<file path="src/rtl/johnson_step_sequencer.sv">
// Command-driven Johnson (twisted-ring) phase sequencer: steps a WIDTH-bit
// Johnson register a programmed number of positions forward or backward.
module johnson_step_sequencer #(
    parameter int WIDTH = 4,
    parameter int CNT_W = 8
) (
    input  logic                          clk,
    input  logic                          reset_n,
    input  logic                          cmd_valid,
    output logic                          cmd_ready,
    input  logic [CNT_W-1:0]              cmd_steps,
    input  logic                          cmd_dir,
    input  logic                          cmd_clear,
    input  logic                          pause,
    input  logic                          abort,
    output logic [WIDTH-1:0]              q,
    output logic [$clog2(2*WIDTH)-1:0]    phase_idx,
    output logic [2*WIDTH-1:0]            phase_onehot,
    output logic [CNT_W-1:0]              remaining,
    output logic                          busy,
    output logic                          done
);

    localparam int IDX_W = $clog2(2*WIDTH);
    localparam int PH_W  = 2*WIDTH;

    typedef enum logic [1:0] {
        IDLE,
        RUN,
        PAUSE,
        DONE
    } state_t;

    state_t           state;
    logic             dir;
    logic [WIDTH-1:0] step_q;
    logic [IDX_W-1:0] pop;

    always_comb begin
        step_q = dir ? {q[WIDTH-2:0], ~q[WIDTH-1]} : {~q[0], q[WIDTH-1:1]};
    end

    // NOTE: all state uses non-blocking assignments so every register samples
    // pre-edge values; blocking here would chain q/remaining within one edge.
    always_ff @(posedge clk or negedge reset_n) begin
        if (!reset_n) begin
            state     <= IDLE;
            q         <= '0;
            remaining <= '0;
            dir       <= 1'b0;
        end else begin
            case (state)
                IDLE: begin
                    if (cmd_valid) begin
                        dir       <= cmd_dir;
                        remaining <= cmd_steps;
                        if (cmd_clear) q <= '0;
                        state <= (cmd_steps == '0) ? DONE : RUN;
                    end
                end
                RUN, PAUSE: begin
                    // Abort wins over both pause and the final step.
                    if (abort) begin
                        remaining <= '0;
                        state     <= IDLE;
                    end else if (pause) begin
                        state <= PAUSE;
                    end else begin
                        q         <= step_q;
                        remaining <= remaining - CNT_W'(1);
                        state     <= (remaining == CNT_W'(1)) ? DONE : RUN;
                    end
                end
                DONE:    state <= IDLE;
                default: state <= IDLE;
            endcase
        end
    end

    assign cmd_ready = (state == IDLE);
    assign busy      = (state == RUN) || (state == PAUSE);
    assign done      = (state == DONE);

    // NOTE: every variable driven in always_comb gets a default first so no
    // latch can be inferred.
    always_comb begin
        pop = '0;
        for (int i = 0; i < WIDTH; i++) begin
            pop = pop + IDX_W'(q[i]);
        end
        // Second half of the ring (q[0]=1) counts back down from 2*WIDTH.
        phase_idx = q[0] ? (IDX_W'(PH_W) - pop) : pop;
    end

    assign phase_onehot = PH_W'(1) << phase_idx;

endmodule
</file>
<file path="config.mk">
export PLATFORM = asap7
export DESIGN_NAME = johnson_step_sequencer
export DESIGN_NICKNAME = d
export VERILOG_FILES = /design/src/rtl/johnson_step_sequencer.sv
export SDC_FILE = /design/constraint.sdc
export NUM_CORES = 1
export LEC_CHECK = 0
export ABC_AREA = 1
export BUFFER_PORTS_ARGS = -buffer_cell BUFx2_ASAP7_75t_R
export CORE_MARGIN = 3
export CORE_UTILIZATION = 48
export CORNER = TC
export DETAILED_ROUTE_END_ITERATION = 16
export PLACE_DENSITY = 0.78
export SYNTH_ARGS = -nofsm -noshare
export SYNTH_HDL_FRONTEND = slang
export SYNTH_SLANG_ARGS = --single-unit
</file>
<file path="constraint.sdc">
# times in ps, capacitances in fF
create_clock -name clk -period 246 [get_ports clk]
set_input_delay 12.3 -clock clk [delete_from_list [all_inputs] [get_ports clk]]
set_output_delay 12.3 -clock clk [all_outputs]
set_load 2 [all_outputs]
</file>
# Yosys cells after proc, flatten, opt, wreduce, memory -nomap -nowiden
# Cells that the tools add are included.
[word_totals]
elab_cells = 46
inputBits = 15
regBits = 15
[op_classes]
reduce_logical = 8
mux = 17
eq_ne = 9
addsub = 5
bitwise_logic = 2
shift = 1
[op_table]
columns = ["operator", "count"]
rows = [
  ["8-bit two-way mux", 3],
  ["4-bit two-way mux", 5],
  ["8-bit case mux with 2 select lines", 1],
  ["2-bit two-way mux", 5],
  ["8-bit by 1-bit == test with 1-bit output (second input constant)", 1],
  ["8-bit zero test", 1],
  ["4-bit case mux with 2 select lines", 1],
  ["1-bit by 3-bit << shifter with 8-bit output (first input constant)", 1],
  ["8-bit by 1-bit subtractor with 8-bit output (second input constant)", 1],
  ["2-bit inequality test (second input constant)", 3],
  ["2-bit case mux with 3 select lines", 1],
  ["5-bit AND reduction", 1],
  ["2-bit == test (second input constant)", 2],
  ["2-bit by 1-bit adder with 3-bit output", 1],
  ["3-bit by 1-bit adder with 3-bit output", 1],
  ["3-bit two-way mux", 1],
  ["3-bit inequality test (second input constant)", 1],
  ["3-bit AND reduction", 1],
  ["1-bit by 3-bit subtractor with 3-bit output (first input constant)", 1],
  ["1-bit by 1-bit adder with 2-bit output", 1],
  ["2-bit by 1-bit == test with 1-bit output (second input constant)", 1],
  ["2-bit zero test", 1],
  ["2-bit by 1-bit inequality test with 1-bit output (second input constant)", 1],
  ["1-bit NOT", 2],
  ["other kinds (4)", 4],
]

# Longest topological paths before layout
# Gate-level depths: netlist (run 1).
[depth]
word_depth = 6
mapped_depth = 6
depth_no_buf = 6

# Least setup slack after synthesis (run 1)
# No wires, ideal clock.
[synth_timing]
path_kind = "register -> output"
startpoint = "register q[0]"
endpoint = "output port phase_onehot[1]"
stages_incl_launch_ff = 4
arrival_time_ps = 258.3
slack_ps = -24.6
path_buffers = 0
path_cell_list = "DFFASRHQNx1 -> FAx1 -> XNOR2x2 -> AND3x1"
[synth_via]
elab_chain_len = 6
[synth_rtl]
columns = ["element", "line", "text"]
rows = [
  ["from (decl)", "16", "output logic [WIDTH-1:0] q,"],
  ["from (signal assigned)", "69", "q <= step_q;"],
  ["1-bit by 1-bit adder with 2-bit output", "89", "pop = pop + IDX_W'(q[i]);"],
  ["2-bit by 1-bit adder with 3-bit output", "89", ""],
  ["3-bit by 1-bit adder with 3-bit output", "89", ""],
  ["1-bit by 3-bit subtractor with 3-bit output", "92", "phase_idx = q[0] ? (IDX_W'(PH_W) - pop) : pop;"],
  ["3-bit two-way mux (*)", "92", ""],
  ["via phase_idx[0]", "17", "output logic [$clog2(2*WIDTH)-1:0] phase_idx,"],
  ["1-bit by 3-bit << shifter with 8-bit output (*)", "95", "assign phase_onehot = PH_W'(1) << phase_idx;"],
  ["to (decl)", "18", "output logic [2*WIDTH-1:0] phase_onehot,"],
]
# Mark *: on every way through the listed nets, which the timed path passes. The rest lies on a longest branch.

# Worst setup path in the final report (run 1)
[layout_timing]
startpoint = "register q[3]"
endpoint = "output port phase_onehot[3]"
[layout_via]
elab_chain_len = 4
[layout_rtl]
columns = ["element", "line"]
rows = [
  ["3-bit by 1-bit adder with 3-bit output (*)", "89"],
  ["1-bit by 3-bit subtractor with 3-bit output", "92"],
  ["3-bit two-way mux (*)", "92"],
  ["1-bit by 3-bit << shifter with 8-bit output (*)", "95"],
]
# Every way passes the cells marked *; elsewhere a longest branch is shown, timed or not.

==> flow_metrics.tcl, run 1 <==
set metrics [dict create \
    outcome "complete, but fails checks" \
    violations "setup timing" \
    grt_use_m4_pct 2.56 \
    rsz0062_at_grt "yes" \
    critical_path_class "flop to output port" \
    p_sw_share_pct 46.2 \
    p_clk_share_pct 8.8 \
    irDropWorstVdd_mv 5.76 \
    p_leak_uw 0.0202 \
    drive_gt1_share_pct 40.8 \
    place.gp.congestion 0.493 \
    cts_root_buf "BUFx2" \
    htreeDepth 1 \
    crit_fanout 5 \
    synth_flop_cell "DFFASRHQNx1" \
    syn_area_um2 18.9 \
    p_per_area_mw_per_mm2 23500 \
    routed_via_density 5.70 \
    seqPwrFrac_pct 22.6 \
    fin_nets 250 \
    p_int_uw 334 \
    grtUsagem2_pct 6.77 \
    fp.dieW_um 12.3 \
    drc 0 \
    timing.slew.headroom_pct 69.6 \
    seq_area_frac_synth_pct 30.0 \
    grt_pass1_wl_um 749 \
    path_common_cell "BUFx3" \
    avgSynthCellArea_um2 0.125 \
    dpl.cell_count 253 \
    pwr-share-comb_pct 68.7 \
    max_freq_mhz 3250 \
    antennaDiodeCount 0 \
    die-area_um2 151 \
    clk_path_buf_depth 2 \
    die_h_um 12.3 \
    slowest_stage "DFFASRHQNx1" \
    firstDrtPassIters 2 \
    period_needed_ps 308 \
    syn-instance-count 151 \
    first_iter_violations 27 \
    yosys_warnings 1 \
    synth.distinct_cells 26 \
    drv_slew 0 \
    finalSetupViolations 8 \
    core.rowCount 22 \
    fillers 203 \
    holdCritPathClass "input port to flop" \
    hold_viol_final 0 \
    utilization_pct 71.6 \
    hpwl_um 407 \
    cts_tree "done" \
    yosysTopAreaCell "DFFASRHQNx1" \
    crit_chain "FAx1 -> BUFx3 -> XNOR2x2 -> AND3x1 -> BUFx3" \
    cts_made_buffers 3 \
    critPathMaxStageDelay_ps 74 \
    period_share_pct 125 \
    io-pin-count 41 \
    initial_utilization_pct 51.3 \
    vias 1579 \
    overflow 0 \
    multi_input_area_um2 11.7 \
    grt_usage_pct 3.93 \
    grt_pass1_vias 1605 \
    routed_wl_um 485 \
    areaGrowthSynthToFinish_pct 39.5 \
    wire_per_inst_um 1.75 \
    setup_slack_ps -61.6 \
    worstMarginPinSlew_ps 97.2 \
    tns_ps -418 \
    cp-start-kind "flop" \
    drtAntennaViolNets 0 \
    fin_cells 277 \
    clock_latency_ps 45 \
    clkTransAtPathRegs_ps 29 \
    grt_max_degree 16 \
    top_usage_layer "M3" \
    grt_use_m3_pct 7.82 \
    path_buf_inv 2 \
    yosys-top-cells-area "DFFASRHQNx1, NAND2x1, AOI21x1" \
    end_kind "output port" \
    portBuffers 40 \
    cap_violations 0 \
    cp.required_ps 234 \
    worstPathArrival_ps 295 \
    async_reset_ff_share_pct 100 \
    clock_skew_ps 3.69 \
    critPathTopFamily "flip-flops" \
    seqCellArea_um2 5.69 \
    core-area_um2 36.9 \
    synth_top_area_share_pct 30.0 \
    clock_sinks 15 \
    switchingPower_uw 287 \
    ys_ff_latch 15 \
]
[worst reg2reg max path: cells and delay by family, from the launching register on]
family | cells | stage delay (ps)
buffers and inverters | 1 | 30
AO/OA/AOI/OAI | 2 | 42
flip-flops | 1 | 74
AND/OR/NAND/NOR | 2 | 72
[power by group through the flow]
stage               Sequential, uW  Combinational [uW]  Clock (uW)
floorplan                      142                 282           0
global route                   143                 450        57.2
finish                         140                 426        54.5
CTS                            140                 429        54.5
global placement               142                 392           0
detailed placement             144                 398           0
[sequential cells by signal (all words and copies together), names as in the netlist]
signal     cells
remaining      8
q              4
state          2
dir            1
[final cells by class]
type                    instances  share of cell area (%)
clock buffers                   4                    1.60
inverters                      20                    3.42
flip-flops and latches         15                    21.5
tie cells                      15                    2.48
multi-input cells             108                    44.2
repair buffers                 71                    22.0
well taps                      44                    4.86
[what timing repair did]
item / CTS / global route
gates resized for setup: 9 / 2
hold buffers: 12 / 0
setup buffers: 7 / 1
endpoints found under the setup margin: 11 / 10
pin swaps: 3 / 3
endpoints found under the hold margin: 23 / 0
[synthesized netlist by cell type, types with 3 or more instances]
library cell  count
AOI22x1           3
OAI21x1          12
NOR2x1           12
AND3x1            8
AND2x2            7
NAND2x1          27
AOI211x1          4
INVx1            20
XNOR2x2           3
AO21x1            3
DFFASRHQNx1      15
BUFx2             4
AOI21x1          15
XOR2x2            4
[per-stage QoR]
step / total power, uW / cell area (um2) / hold slack, ps / worst slack, ps
floorplan: 424 / 19.6 / -8.86 / -24.1
global placement: 534 / 24.2 / 21.7 / -19.9
detailed placement: 542 / 24.2 / 22.2 / -25.7
CTS: 624 / 26.3 / 0.744 / -61.0
global route: 649 / 26.4 / 0.893 / -75.0
finish: 621 / 26.4 / 0.173 / -61.6
[cells in the final DEF (no fill, tap or decap)]
cell type / count
BUFx2: 47
NAND2x1: 27
BUFx3: 23
INVx1: 19
AOI21x1: 15
DFFASRHQNx1: 15
TIEHIx1: 15
NOR2x1: 12
OAI21x1: 12
AND3x1: 8
AND2x2: 7
XOR2x2: 4
AOI211x1: 4
BUFx6f: 4
XNOR2x2: 3
AO21x1: 3
AOI22x1: 3
OR4x1: 2
INVx3: 1
MAJx2: 1
AND4x1: 1
AND2x4: 1
NOR2x2: 1
OR2x2: 1
OAI22x1: 1
OA21x2: 1
FAx1: 1
BUFx10: 1
[cell families after synthesis]
logic type	Yosys count	synth area share, %
flip-flops	15	30.0
adder cells (fa/ha/maj)	2	1.77
AO/OA/AOI/OAI	39	25.3
XOR/XNOR	7	5.93
AND/OR/NAND/NOR	60	28.6
buffers and inverters	27	8.16
other	1	0.231
[worst paths after layout]
check                                  start               to  slack, ps  cells past startpoint
worst max-delay path                    q[3]  phase_onehot[3]        -62                      5
worst min-delay path                   pause             q[2]        0.2                      4
worst max register to register      state[1]     remaining[4]         10                      5
worst min register to register  remaining[5]     remaining[5]         77                      3
max in group asynchronous            reset_n     remaining[4]        208                      4
min in group asynchronous            reset_n              dir         12                      4
[routing by layer]
metal	wire, um	part of all wire [%]	vias up
M4	71	15	25
M7	0	0	-
M2	145	30	825
M6	0	0	0
M3	225	46	96
M5	42	8.7	0
M1	-	-	633
Power figures use the tool's default switching activity.
==> run 2, diff against run 1 <==
--- a/config.mk
+++ b/config.mk
@@ -11,7 +11,7 @@
 export CORE_UTILIZATION = 48
 export CORNER = TC
 export DETAILED_ROUTE_END_ITERATION = 16
-export PLACE_DENSITY = 0.78
+export PLACE_DENSITY = 0.79
 export SYNTH_ARGS = -nofsm -noshare
 export SYNTH_HDL_FRONTEND = slang
 export SYNTH_SLANG_ARGS = --single-unit
==> run 2 against run 1 <==
The run still ends with setup timing unresolved. Final area up 0.22%. Core utilization up 0.16 points. Register-to-register slack worse by 3 ps. Total power up 2.7%. Critical path depth unchanged. First-iteration DRC count up 22%. Critical path type unchanged. Highest routed layer unchanged.
==> flow_metrics.tcl, run 2 (synthesis results as in run 1) <==
set metrics [dict create \
    final_common_cell "BUFx2" \
    setup_slack_ps -63.9 \
    overflow 0 \
    r2r_cells 5 \
    reg2reg_to "remaining[4]" \
    io-pin-count 41 \
    period_share_pct 126 \
    seqPwrFrac_pct 22.2 \
    tns_ps -463 \
    core.rowCount 22 \
    cp.required_ps 234 \
    grt_pass1_wl_um 786 \
    largest_reg_flops 8 \
    r2r_start "state[0]" \
    worstPathArrival_ps 298 \
    critPathMaxStageDelay_ps 74 \
    drive_gt1_share_pct 40.6 \
    path_common_cell "BUFx3" \
    cts_root_buf "BUFx2" \
    violations "setup timing" \
    vias 1596 \
    drc 0 \
    antennaDiodeCount 0 \
    fp.dieW_um 12.3 \
    max_freq_mhz 3230 \
    holdPathStages 4 \
    dp_slack_ps -29.6 \
    hold_viol_final 0 \
    cap_violations 0 \
    holdCritPathClass "input port to flop" \
    fillers 186 \
    p_sw_share_pct 45.6 \
    clk_path_buf_depth 2 \
    crit_chain "FAx1 -> BUFx3 -> XNOR2x2 -> AND3x1 -> BUFx3" \
    drv_slew 0 \
    grt_max_degree 16 \
    first_iter_violations 33 \
    utilization_pct 71.8 \
    fin_nets 251 \
    pwr-share-comb_pct 71.7 \
    die_h_um 12.3 \
    p_clk_share_pct 6.2 \
    clock_latency_ps 43 \
    wire_per_inst_um 1.74 \
    period_needed_ps 310 \
    clock_sinks 15 \
    seqCellArea_um2 5.69 \
    worstMarginPinSlew_ps 99.9 \
    timing.slew.headroom_pct 68.8 \
    place.gp.congestion 0.535 \
    power_uw 638 \
    whs_endpoint "q[2]" \
    switchingPower_uw 291 \
    outcome "complete, but fails checks" \
    htreeDepth 1 \
    top_regs "remaining x8, q x4, state x2" \
    p_per_area_mw_per_mm2 24100 \
    grt_usage_pct 4.05 \
    clkTransAtPathRegs_ps 27 \
    cts_tree "done" \
    firstDrtPassIters 2 \
    top_register "remaining" \
    drtAntennaViolNets 0 \
    core-area_um2 36.9 \
    crit_fanout 5 \
    cts_made_buffers 3 \
    path_buf_inv 2 \
    rsz0062_at_grt "yes" \
    routed_wl_um 485 \
    clock_skew_ps 3.41 \
    finalSetupViolations 8 \
    end_kind "output port" \
    multi_input_area_um2 11.7 \
    irDropWorstVdd_mv 5.36 \
    routed_via_density 5.74 \
    final_cell_mix "BUFx2, NAND2x1, BUFx3" \
    critical_path_class "flop to output port" \
    hpwl_um 412 \
    areaGrowthSynthToFinish_pct 39.8 \
    grt_pass1_vias 1591 \
    slowest_stage "DFFASRHQNx1" \
    critPathTopFamily "flip-flops" \
    whs_ps 3.21 \
    r2r_slack_ps 7 \
    cp-start-kind "flop" \
    min_from "pause" \
    die-area_um2 151 \
    portBuffers 40 \
    p_leak_uw 0.0202 \
    initial_utilization_pct 51.3 \
    p_int_uw 347 \
]
-- run 2: changes by cell type in the layout (fill, tap and decap cells not counted), sizes merged --
cell / delta
BUF: +1
-- run 2: through the flow --
stage / std cells / instance area [um2]
4_1_cts: 276 / 26.3
3_5_place_dp: 256 / 24.5
5_1_grt: 278 / 26.5
2_1_floorplan: 165 / 19.6
3_3_place_gp: 256 / 24.5
6_report: 278 / 26.5
-- run 2: repair_timing --
item                       in CTS  in global routing
hold buffers                   10                  2
gates resized for setup         9                  2
cloned                          0                  0
setup buffers                   6                  0
pin swaps                       4                  4
setup endpoints to repair       9                 11
hold endpoints to repair       23                  3
-- run 2: tightest hold or removal path, stage by stage --
cell	delay (ps)
BUFx2	17
OAI22x1	14
NAND2x1	12
NAND2x1	8
-- run 2: cell type report --
type	count	area share (%)
Multi-Input combinational cell	108	44.1
Timing Repair Buffer	72	22.7
Sequential cell	15	21.5
Tap cell	44	4.85
Inverter	20	3.30
Tie cell	15	2.48
Clock buffer	4	1.10
-- run 2: power by group through the flow --
stage                     Sequential [uW]  Combinational [uW]  Clock [uW]
after floorplan                       142                 282           0
after global placement                142                 394           0
after detailed placement              143                 401           0
after CTS                             141                 458        40.3
after global routing                  144                 482        43.1
final                                 141                 457        39.5
-- run 2: per-layer routing --
metal / track usage (%) / routed length [um] / vias up / share of wire (%)
M6: 0 / 0 / 0 / 0
M2: 7.67 / 154 / 844 / 32
M4: 3.14 / 86 / 18 / 18
M5: 1.26 / 17 / 0 / 3.5
M3: 7.76 / 226 / 99 / 47
M1: - / - / 635 / -
M7: 0 / 0 / - / 0
-- run 2: worst max path at each step --
stage,from,endpoint,slack [ps],cells after the start
final,q[1],phase_onehot[3],-64,5
after global routing,q[1],phase_onehot[5],-78,5
after CTS,q[1],phase_onehot[3],-62,5
after detailed placement,q[3],phase_onehot[3],-30,4
after global placement,q[3],phase_onehot[7],-20,4
after floorplan,q[0],phase_onehot[1],-24,3
